### config.mk
export PLATFORM = ihp-sg13g2
export DESIGN_NAME = memory_access_stage
export DESIGN_NICKNAME = d
export VERILOG_FILES = /design/src/rtl/memory_access_stage.sv
export SDC_FILE = /design/constraint.sdc
export NUM_CORES = 1
export LEC_CHECK = 0
export BUFFER_PORTS_ARGS = -buffer_cell sg13g2_buf_2
export CORE_ASPECT_RATIO = 1.5
export CORE_MARGIN = 24
export CORE_UTILIZATION = 45
export CTS_CLUSTER_SIZE = 7
export DETAILED_ROUTE_END_ITERATION = 6
export PLACE_DENSITY = 0.79
export SLEW_MARGIN = 20
export SYNTH_ARGS = -nofsm -noshare
export SYNTH_HDL_FRONTEND = slang
export SYNTH_SLANG_ARGS = --single-unit
### constraint.sdc
create_clock -name clk -period 1.16 [get_ports clk]
set_clock_uncertainty 0.15 [all_clocks]
set_input_delay 0.232 -clock clk [delete_from_list [all_inputs] [get_ports clk]]
set_output_delay 0.232 -clock clk [all_outputs]
set_load 0.005 [all_outputs]
### src/rtl/memory_access_stage.sv
// Memory stage: one load or store per instruction against a multi-cycle memory
// with a stall/done handshake, plus misalignment and timeout error pulses.
module memory_access_stage #(
  parameter int TIMEOUT_CYCLES = 64
) (
  input  logic        clk,
  input  logic        rst,
  input  logic [15:0] inXOut,
  input  logic [15:0] inWriteData,
  input  logic        inMemoryRead,
  input  logic        inMemoryWrite,
  input  logic        memStall,
  input  logic        memDone,
  input  logic [15:0] memDataOut,
  output logic [15:0] memAddr,
  output logic [15:0] memDataIn,
  output logic        memRead,
  output logic        memWrite,
  output logic [15:0] outMemoryOut,
  output logic        outStall,
  output logic        outErr,
  output logic [1:0]  o_dbg_state
);

  // Memory handshake: the request (memRead/memWrite with memAddr/memDataIn)
  // is offered in REQ and accepted on the first edge where memStall=0;
  // memDone is a one-cycle completion pulse honoured only while the access
  // is outstanding (REQ with memStall=0, or WAIT).
  localparam logic [1:0] S_IDLE = 2'd0;
  localparam logic [1:0] S_REQ  = 2'd1;
  localparam logic [1:0] S_WAIT = 2'd2;
  localparam logic [1:0] S_DONE = 2'd3;
  localparam logic [7:0] TO_LAST = 8'(TIMEOUT_CYCLES - 1);

  logic [1:0]  r_state;
  logic [15:0] r_addr;
  logic [15:0] r_data;
  logic        r_rd;
  logic        r_wr;
  logic [15:0] r_load;
  logic [7:0]  r_tcnt;

  logic w_idle, w_req, w_wait, w_done, w_busy;
  logic w_op, w_misaligned, w_accept, w_complete, w_timeout;

  assign w_idle = (r_state == S_IDLE);
  assign w_req  = (r_state == S_REQ);
  assign w_wait = (r_state == S_WAIT);
  assign w_done = (r_state == S_DONE);
  assign w_busy = w_req | w_wait;

  assign w_op         = inMemoryRead | inMemoryWrite;
  assign w_misaligned = w_idle & w_op & inXOut[0];
  assign w_accept     = w_idle & w_op & ~inXOut[0];
  assign w_complete   = (w_req & ~memStall & memDone) | (w_wait & memDone);
  // A completion in the last allowed cycle wins over the timeout.
  assign w_timeout    = w_busy & (r_tcnt == TO_LAST) & ~w_complete;

  always_ff @(posedge clk) begin
    if (rst) begin
      r_state <= S_IDLE;
      r_addr  <= '0;
      r_data  <= '0;
      r_rd    <= 1'b0;
      r_wr    <= 1'b0;
      r_load  <= '0;
      r_tcnt  <= '0;
    end else begin
      case (r_state)
        S_IDLE: begin
          if (w_accept) begin
            r_addr  <= inXOut;
            r_data  <= inWriteData;
            r_rd    <= inMemoryRead;
            r_wr    <= inMemoryWrite;
            r_tcnt  <= '0;
            r_state <= S_REQ;
          end
        end
        S_REQ, S_WAIT: begin
          r_tcnt <= r_tcnt + 8'd1;
          if (w_complete) begin
            r_load  <= r_rd ? memDataOut : 16'h0000;
            r_state <= S_DONE;
          end else if (w_timeout) begin
            r_load  <= '0;
            r_state <= S_DONE;
          end else if (w_req && !memStall) begin
            r_state <= S_WAIT;
          end
        end
        default: r_state <= S_IDLE;
      endcase
    end
  end

  always_comb begin
    memAddr      = w_req ? r_addr : 16'h0000;
    memDataIn    = w_req ? r_data : 16'h0000;
    memRead      = w_req & r_rd;
    memWrite     = w_req & r_wr;
    outMemoryOut = w_done ? r_load : 16'h0000;
    outStall     = w_accept | w_busy;
    outErr       = w_misaligned | w_timeout;
    o_dbg_state  = r_state;
  end

endmodule

After elaboration in Yosys (flattened, before gate mapping) --
Cells that the tools add are included.
Operators by class: add/subtract/negate cells 1, multiply operators 0, div/mod/pow operators 0, magnitude comparators 0, equality and inequality tests 6, shift-type cells 0, multiplexer cells 13, bitwise logic cells 18, reduce and logical (&&, ||, !) cells 10
Operator list (count):
- $mux W16 | 6
- $pmux W8 S2 | 1
- $and A1 B1 Y1 | 10
- $add A8 B1 Y8 const B | 1
- $eq A8 B6 Y1 const B | 1
- $mux W2 | 4
- $mux W8 | 1
- $reduce_and A2 Y1 | 4
- $or A1 B1 Y1 | 5
- $eq A2 B2 Y1 const B | 2
- $ne A4 B4 Y1 const B | 1
- $pmux W2 S2 | 1
- $reduce_bool A2 Y1 | 2
- $not A1 Y1 | 3
- $eq A2 B1 Y1 const B | 1
- $logic_not A2 Y1 | 1
- $ne A2 B1 Y1 const B | 1
- $reduce_or A2 Y1 | 1
- $logic_and A1 B1 Y1 | 1
- $logic_not A1 Y1 | 1
Storage, ports and cells: register bits 60, bits in latches 0, memory bits (writable) 0, ROM bits 0, input port bits 54, output and inout bits 54, memories kept 0

Longest topological paths before layout --
Gate-level depths: netlist of the first run.
word-level depth 9, gate-level depth with buffers 8, gate-level depth less buffers 4

Worst setup path after synthesis of the first run --
Ideal clock, no wire load.
path type flip-flop to output port, start reg r_state[1], in the netlist o_dbg_state[1], end out outErr, data arrival time 0.865 ns, data required time 0.778 ns, slack -0.087 ns, stages on the path, launching flop included 8, buffers on the path 3, cells stage by stage dfrbpq_1 buf_8 nand2b_1 o21ai_1 buf_2 buf_1 and2_1 o21ai_1
Between the ends: word-level cells in the longest chain between the ends 7, elaborated cells between the ends (all ways) 14, those cells by class eq/ne (2); bitwise (11); reduce/logical (1)
RTL lines:
- from (decl) | RTL line 35 | logic [1:0] r_state;
- from (signal assigned) | RTL line 61 | r_state <= S_IDLE;
- from (signal assigned) | RTL line 77 | r_state <= S_REQ;
- from (signal assigned) | RTL line 84 | r_state <= S_DONE;
- $eq A2 B1 Y1 | RTL line 47 | assign w_req = (r_state == S_REQ);
- $and A1 B1 Y1 (2 in a row) | RTL line 55 | assign w_complete = (w_req & ~memStall & memDone) | (w_wait & memDone);
- $or A1 B1 Y1 | RTL line 55
- $not A1 Y1 | RTL line 57 | assign w_timeout = w_busy & (r_tcnt == TO_LAST) & ~w_complete;
- $and A1 B1 Y1 | RTL line 57
- $or A1 B1 Y1 (*) | RTL line 104 | outErr = w_misaligned | w_timeout;
- to (decl) | RTL line 21 | output logic outErr,
Every way passes the cells marked *; elsewhere a longest branch is shown, timed or not.

Worst setup path in the final report of the first run --
start reg r_state[0], in the netlist o_dbg_state[0], end out outErr
The elaborated chain is that of the path after synthesis.

==> run metrics, run 1 <==
WP data arrival=1.23 ns; most frequent cells in the layout=134 x buf_2, 60 x tiehi, 54 x dfrbpq_1; number of nets in the layout=726; yosys warns=1; FP Rows=36; max-cap violation count=0; fin. max-slew vios=0; Hold WC Path Type=in2reg; Setup CP Type=reg2out; worst-skew pair later-pin latency=0.34 ns; Finished Cell Area=0.01007 mm²; top cell type's share of synthesized area=50.80%; Least-Margin Pin Slew=0.2778 ns; Worst-path clk slew=0.03 ns; Synth cell types=29; wire length on Metal4=1668 µm; startpoint type of the worst setup path=flop; placed cell areas=0.007753 mm²; Post-DP HPWL=11,100 µm; Vias/cell=5.635; Synth Flop Type=dfrbpq_1; IO Port Bufs=107; Placed Cells=575; Internal Power=0.004750 W; minimum clock period=1.616 ns; Top Ports=108; Flop pwr share=49.9%; Max H-tree Level=4; pin count of the biggest net entering global routing=17; switching share of power=20.73%; Tcrit/Tclk final=139.3%; Leakage Power=268.1 nW; Hold WS=0.03267 ns; violated checks=max-fanout violations, negative setup slack; initial core utilization=46.14%; Worst EP required=0.78 ns; RSZ-0062 raised after global routing=yes; area leader, netlist=dfrbpq_1; post-layout util=80.28%; Mapped Avg Cell Area=15.77 µm²; Metal3 routed WL=7552 µm; Syn Std Cell Area=0.005786 mm²; Antenna Nets Post-Route=0; # clock sinks=60; tap cell count=0; Fin. Hold Viols=0; clock buffer count from CTS=17; CTS Buffer Depth=2; clock power share=30.7%; Clock Tree Root=buf_4; synthesis-to-finish area growth=74.00%; number of antenna violations at the first check in global routing=0; synth top area cells=dfrbpq_1 51%, nand2_1 9.2%, and2_1 8.6%; VDD IR max=6725 µV; Seq/Total Area, Yosys=50.80%; Post-Layout Cell Count=685; Power Density=595.3 mW/mm²; Routed WL per cell=28.70 µm; Max-slew headroom=88.92%; final setup margin=-0.4561 ns; crit-path max FO=7; Logic pwr share=19.4%; RD Place Congestion=0.5877; Die Wd=140.6 µm; first-pass GRT wire length=26,110 µm; achievable frequency=618.8 MHz; die height=186.9 µm; most common cell after layout, fill and taps aside=buf_2; GRT overflow=0; share of layout cells above drive strength 1=38.25%; vias in the first global route=3,726; diode count=0; die area=0.02627 mm²; element type at the critical path end=output port; final setup fails=110; Syn Inst Count=367; DRC=0; DRT iter0 DRCs=315; pre-CTS WS=-0.09580 ns; Metal2 wire length=10,440 µm; drt first pass iters=4; status=complete, but fails checks; Via Count=3,860; GR Util All Layers=9.153%; net load switching power=0.001242 W; TritonCTS clock tree=built; Detailed Route WL=19,660 µm; Core Area=0.01254 mm²; max-fanout violation count=1; Synth Register Bits=60
==> metal layers <==
metal   share of wire, %  GRT usage (%)
Metal2                53          25.10
Metal3                38          12.96
Metal4               8.5         0.1082
Metal5                 0              0
==> flip-flops by register name (all words and copies together), names as in the netlist <==
register / flops
r_rd: 1
r_load: 16
r_data: 16
r_wr: 1
r_addr: 16
o_dbg_state: 2
r_tcnt: 8
==> cell usage after synthesis (all sizes together) (2+ instances only) <==
cell    count
nor3        4
nand3       6
and2       55
nand4       3
o21ai       9
nor2b      16
a21oi      46
inv         5
nor2        9
and3        2
and4       17
mux2        2
a21o       17
dfrbpq     60
nand2      73
nand2b      5
buf        30
==> through the flow <==
stage	setup TNS [ns]	power, W
after floorplan	-0.2506	0.003336
final	-23.22	0.005993
after global placement	-1.116	0.003651
after global routing	-30.08	0.006188
after CTS	-20.79	0.005726
after detailed placement	-2.945	0.003671
==> worst paths after layout <==
path,startpoint,endpoint,slack (ns),cells after the start
hold reg to reg,r_addr[11],r_addr[11],0.15,2
setup reg to reg,o_dbg_state[0],r_load[3],-0.22,7
hold / removal,memDone,r_load[15],0.03,3
setup / recovery,o_dbg_state[0],outErr,-0.46,6
==> cell type report <==
type	instances	area, µm²
clock inverters	4	21.77
multi-input cells	271	2830
inverters	5	29.03
clock buffers	28	471.7
repair buffers	257	3329
tie cells	60	435.5
fillers	434	2473
flip-flops and latches	60	2950
==> worst max-delay path: stages (launching register included) <==
cell and delay (ns):
dfrbpq_2 0.23, nand2b_1 0.13, o21ai_1 0.18, buf_2 0.12, and2_1 0.09, o21ai_1 0.06, buf_2 0.09
==> cells by family after synthesis <==
logic type             Yosys count  share of synthesized area, %
AO/OA/AOI/OAI                   74                         12.79
XOR/XNOR                         2                        0.5017
flip-flops                      60                         50.80
buffers and inverters           35                         5.394
other                            1                        0.1254
multiplexers                     2                        0.6272
AND/OR/NAND/NOR                193                         29.76
==> power groups by stage <==
stage          combinational (W)  sequential [W]  clock, W
4_1_cts                 0.000944         0.00297   0.00181
2_1_floorplan           0.000348         0.00299         0
5_1_grt                  0.00123         0.00299   0.00196
6_report                 0.00116         0.00299   0.00184
3_5_place_dp            0.000674         0.00300         0
3_3_place_gp            0.000657         0.00299         0
==> what timing repair did <==
| action | CTS | global route |
|---|---|---|
| hold buffers | 49 | 0 |
| setup buffers | 33 | 19 |
| endpoints found under the hold margin | 49 | 0 |
| pin swaps | 48 | 23 |
| resized for setup | 61 | 83 |
| endpoints found under the setup margin | 110 | 114 |
Note: power is estimated with default switching activity, not from simulation.
==> run 2, diff against run 1 <==
Settings changed: HOLD_SLACK_MARGIN set to 0.08.
==> run 2 against run 1 <==
The run still ends with max-fanout violations, negative setup slack unresolved. Routed wire length down 3.9%. Cell count down 0.15%. Hold slack better by 0.073 ns. Global-route usage about the same. Critical path type unchanged. Critical endpoint unchanged. Largest power group unchanged.
==> run metrics, run 2 (synthesis gave the netlist of run 1 again) <==
share of layout cells above drive strength 1=37.72% (-0.53 points); crit-path max FO=7 (unchanged); tap cell count=0 (unchanged); Power Density=591.0 mW/mm² (-0.72%); FP Rows=36 (unchanged); Critical-path top delay cell=dfrbpq_2; drt first pass iters=5 (+1); Clock Tree Root=buf_4; number of antenna violations at the first check in global routing=0 (unchanged); clock buffer count from CTS=17 (unchanged); wire length on Metal4=1191 µm (-29%); final setup fails=111 (+0.91%); Routed WL per cell=27.62 µm (-3.8%); top flop regs=r_addr x16, r_data x16, r_load x16; fin. max-slew vios=0 (unchanged); DRT iter0 DRCs=258 (-18%); violated checks=max-fanout violations, negative setup slack; worst-skew pair later-pin latency=0.33 ns (about the same); startpoint type of the worst setup path=flop; GRT overflow=0 (unchanged); Antenna Nets Post-Route=0 (unchanged); max-cap violation count=0 (unchanged); Setup CP Type=reg2out; DRC=0 (unchanged); Max H-tree Level=4 (unchanged); Vias/cell=5.572 (-1.1%); Metal3 routed WL=7401 µm (-2.0%); Overall Power=0.005926 W (-1.1%); Least-Margin Pin Slew=0.2656 ns (-0.01217 ns); Top Ports=108 (unchanged); RD Place Congestion=0.5877 (unchanged); VDD IR max=4840 µV (-28%); CTS Buffer Depth=2 (unchanged); achievable frequency=654.7 MHz (+5.8%); # clock sinks=60 (unchanged); most common cell after layout, fill and taps aside=buf_2; die height=186.9 µm (unchanged); final setup margin=-0.3675 ns (+0.08862 ns); Metal2 wire length=10,300 µm (-1.4%); status=complete, but fails checks; Hold WC Path Type=in2reg; placed cell areas=0.007753 mm² (unchanged); die area=0.02627 mm² (unchanged); pin count of the biggest net entering global routing=17 (unchanged); # fillers=415 (-4.4%); max-fanout violation count=1 (unchanged); IO Port Bufs=107 (unchanged); Core Area=0.01254 mm² (unchanged); most frequent cells in the layout=132 x buf_2, 60 x tiehi, 55 x dfrbpq_1; number of nets in the layout=725 (-0.14%); Worst EP required=0.78 ns (about the same); Finished Cell Area=0.01003 mm² (-0.41%); pre-CTS WS=-0.09580 ns (unchanged); Fin. Hold Viols=0 (unchanged); WP data arrival=1.15 ns (-0.08 ns); Top delay family on crit path=flip-flops; Leakage Power=273.8 nW (+2.1%); synthesis-to-finish area growth=73.28%; initial core utilization=46.14% (unchanged); crit-path cells=nand2b_1, o21ai_1, buf_2, and2_1, o21ai_1, buf_2; Die Wd=140.6 µm (unchanged); GR Util All Layers=9.160% (about the same); element type at the critical path end=output port; diode count=0 (unchanged); vias in the first global route=3,715 (-0.30%); Detailed Route WL=18,890 µm (-3.9%); Largest stage delay, worst path=0.23 ns (about the same); Buf+Inv Stages, Crit Path=2 (unchanged); minimum clock period=1.527 ns (-0.08862 ns); Tcrit/Tclk final=131.7% (-7.6 points); first-pass GRT wire length=26,160 µm (+0.19%); Via Count=3,811 (-1.3%); RSZ-0062 raised after global routing=yes; Post-DP HPWL=11,100 µm (unchanged); Max-slew headroom=89.41% (+0.49 points); Worst-path clk slew=0.03 ns (about the same); TritonCTS clock tree=built
==> run 2: final timing paths <==
path	start	end	slack (ns)	cells after the start
hold reg to reg	r_data[5]	r_data[5]	0.15	2
setup reg to reg	o_dbg_state[0]	r_load[10]	-0.15	7
hold / removal	rst	r_load[8]	0.11	4
setup / recovery	o_dbg_state[0]	outErr	-0.37	6
==> run 2: what timing repair did <==
action / in CTS / in global routing
setup buffers: 33 / 17
hold buffers: 50 / 0
endpoints found under the setup margin: 110 / 114
resized for setup: 61 / 76
endpoints found under the hold margin: 49 / 0
pin swaps: 48 / 28
cloned: 0 / 0
==> run 2: routing by layer <==
metal,share of wire [%],global-route usage (%),vias to the layer above
Metal1,-,-,1837
Metal2,55,25.07,1791
Metal3,39,13.02,183
Metal4,6.3,0.1082,0
Metal5,0,0,-
==> run 2: tightest hold or removal path: stages <==
cell     delay [ns]
buf_2          0.06
buf_2          0.11
nor2b_1        0.05
a21o_1         0.11
==> run 2: report_power, final <==
part	internal [W]	switching [W]	total [W]
Clock	0.00115	0.000655	0.00181
Combinational	0.000637	0.000489	0.00113
Sequential	0.00294	0.0000525	0.00299
Total	0.00473	0.00120	0.00593
==> run 2: area by class of cell <==
type                    instances  area, µm²  area share, %
clock buffers                  28      471.7          4.705
clock inverters                 4      21.77         0.2172
inverters                       5      29.03         0.2895
multi-input cells             271       2834          28.27
flip-flops and latches         60       2948          29.41
tie cells                      60      435.5          4.343
repair buffers                256       3286          32.77
==> run 2: metrics by stage <==
| step | hold WS (ns) | utilization (%) | TNS (ns) | std cells |
|---|---|---|---|---|
| final | 0.1057 | 79.95 | -20.73 | 684 |
| after detailed placement | 0.1187 | 61.82 | -2.945 | 575 |
| after global routing | 0.09902 | 79.95 | -28.27 | 684 |
| after global placement | 0.1171 | 61.82 | -1.116 | 575 |
| after floorplan | 0.1077 | - | -0.2506 | 426 |
| after CTS | 0.08966 | 76.82 | -20.79 | 681 |
==> run 3, diff against run 2 <==
Settings changed: CORE_UTILIZATION 45 to 47, PLACE_DENSITY 0.79 to 0.81.
==> run 3 against run 2 <==
The flow still finishes with violations (max-fanout violations, negative setup slack). Flip-flop and latch count stayed put. Maximum frequency down 5.7%. Total power up 3.3%. Cell count is the same. Die area is 3.0% lower. Via count is 6.1% higher. Critical endpoint unchanged. Largest power group unchanged.
==> run metrics, run 3 (synthesis gave the netlist of run 1 again) <==
status=complete, but fails checks; violated checks=max-fanout violations, negative setup slack; Routed WL per cell=31.51 µm (+14%); clock power share=30.4% (about the same); setup slack, reg-to-reg=-0.27 ns (-0.12 ns); Hold WS=0.1193 ns (+0.01362 ns); Worst EP required=0.78 ns (about the same); FP Rows=35 (-2.8%); net load switching power=0.001321 W (+10%); most frequent cells in the layout=128 x buf_2, 60 x tiehi, 56 x dfrbpq_1; Least-Margin Pin Slew=0.2696 ns (+0.003944 ns); synthesis-to-finish area growth=76.17%; VDD IR max=9080 µV (+88%); tap cell count=0 (unchanged); Metal2 wire length=11,050 µm (+7.3%); Max-slew headroom=89.25% (-0.16 points); Leakage Power=232.1 nW (-15%); Top delay family on crit path=simple AND/OR/NAND/NOR gates; achievable frequency=617.3 MHz (-5.7%); Top Ports=108 (unchanged); Logic pwr share=20.8% (+1.8 points); Post-DP HPWL=10,790 µm (-2.8%); DRC=0 (unchanged); pin count of the biggest net entering global routing=17 (unchanged); final setup margin=-0.4600 ns (-0.09250 ns); # clock sinks=60 (unchanged); Metal3 routed WL=8375 µm (+13%); max-cap violation count=0 (unchanged); wire length on Metal4=2131 µm (+79%); Tcrit/Tclk final=139.7% (+8.0 points); fin. max-slew vios=0 (unchanged); max-fanout violation count=1 (unchanged); Via Count=4,043 (+6.1%); Vias/cell=5.911 (+6.1%); Hold WC Path Type=in2reg; Placed Cells=574 (-0.17%); Setup CP Type=reg2out; Buf+Inv Stages, Crit Path=1 (-1); worst-skew pair later-pin latency=0.33 ns (about the same); crit-path max FO=2 (-5); initial core utilization=48.47% (+2.3 points); RD Place Congestion=0.5800 (-1.3%); area of the multi-input gates=0.002936 mm² (+3.6%); vias in the first global route=3,720 (+0.13%); Register Area=0.002947 mm² (about the same); top flop regs=r_addr x16, r_data x16, r_load x16; Largest stage delay, worst path=0.24 ns (about the same); CTS Buffer Depth=2 (unchanged); most common cell after layout, fill and taps aside=buf_2; Core Area=0.01194 mm² (-4.8%); Critical-path top delay cell=nand4_1; clock buffer count from CTS=17 (unchanged); Finished Cell Area=0.01019 mm² (+1.7%); Post-Layout Cell Count=684 (unchanged); DRT iter0 DRCs=418 (+62%); share of layout cells above drive strength 1=40.64% (+2.9 points); Clock Tree Root=buf_4; GR Util All Layers=9.870% (+0.71 points); switching share of power=21.58% (+1.4 points); Internal Power=0.004801 W (+1.5%); die height=183.9 µm (-1.6%); diode count=0 (unchanged); number of nets in the layout=725 (unchanged); WP data arrival=1.24 ns (+0.09 ns); crit-path cells=nand4_1, nor3_2, nand2_1, o21ai_1, buf_2; Power Density=600.6 mW/mm² (+1.6%); first-pass GRT wire length=27,370 µm (+4.6%); drt first pass iters=4 (-1); Detailed Route WL=21,550 µm (+14%); element type at the critical path end=output port; Max H-tree Level=4 (unchanged); TritonCTS clock tree=built; RSZ-0062 raised after global routing=yes; Worst-path clk slew=0.03 ns (about the same); # fillers=354 (-15%); IO Port Bufs=107 (unchanged); Flop pwr share=48.8% (-1.6 points); Antenna Nets Post-Route=0 (unchanged); die area=0.02549 mm² (-3.0%); Fin. Hold Viols=0 (unchanged); placed cell areas=0.007577 mm² (-2.3%); startpoint type of the worst setup path=flop; Die Wd=138.6 µm (-1.4%); number of antenna violations at the first check in global routing=0 (unchanged); GRT overflow=0 (unchanged); final setup fails=113 (+1.8%); minimum clock period=1.620 ns (+0.09250 ns)
run 3: cell types whose count changed in the layout (fill, tap and decap cells not counted), moves of 4 or more:
cell,previous run,this run
a21oi_1,17,6
a21oi_2,29,40
nand2_1,37,29
nand2_2,36,44
buf_8,34,40
buf_2,132,128
run 3: path summary, 6_finish.rpt:
check / startpoint / end / cells past startpoint
hold / removal: rst / r_load[7] / 5
hold reg to reg: r_addr[0] / r_addr[0] / 1
setup reg to reg: r_tcnt[1] / o_dbg_state[0] / 6
setup / recovery: r_tcnt[1] / outErr / 5
run 3: through the flow:
| stage | setup WS [ns] | power (W) | util, % | TNS, ns |
|---|---|---|---|---|
| CTS | -0.3629 | 0.005692 | 78.68 | -18.61 |
| finish | -0.4600 | 0.006122 | 85.38 | -24.37 |
| floorplan | -0.02337 | 0.003336 | - | -0.2506 |
| detailed placement | -0.1139 | 0.003595 | 63.47 | -5.239 |
| global placement | -0.05448 | 0.003572 | 63.40 | -1.866 |
| global route | -0.4979 | 0.006295 | 85.38 | -31.53 |
run 3: worst register-to-register path: stages, from the launching register on:
cell and delay, ns:
dfrbpq_2 0.20, nand4_1 0.24, nor3_2 0.17, buf_1 0.12, a22oi_1 0.12, buf_1 0.11, a221oi_1 0.16
run 3: routing by layer:
| metal | share of wire [%] | GRT usage, % |
|---|---|---|
| Metal4 | 9.9 | 1.185 |
| Metal3 | 39 | 13.19 |
| Metal2 | 51 | 27.01 |
| Metal5 | 0 | 0 |
run 3: repair_timing:
action                                 4_1_cts  5_1_grt
setup buffers                               20       15
endpoints found under the hold margin       49        0
gates cloned                                 0        0
hold buffers                                49        0
pin swaps                                   33       52
setup endpoints to repair                   97      114
gates resized for setup                     62      111
run 3: power by group through the flow:
stage | Sequential [W] | Clock (W) | Combinational, W
after floorplan | 0.00299 | 0 | 0.000348
after global placement | 0.00299 | 0 | 0.000578
after detailed placement | 0.00300 | 0 | 0.000597
after CTS | 0.00297 | 0.00183 | 0.000897
after global routing | 0.00299 | 0.00197 | 0.00133
final | 0.00299 | 0.00186 | 0.00127
run 3: final cells by class:
class	count	share of cell area, %
tie	60	4.272
sequential	60	28.91
timing repair buffer	256	32.89
inverter	5	0.2848
clock inverter	4	0.2136
multi-input combinational	271	28.80
clock buffer	28	4.628
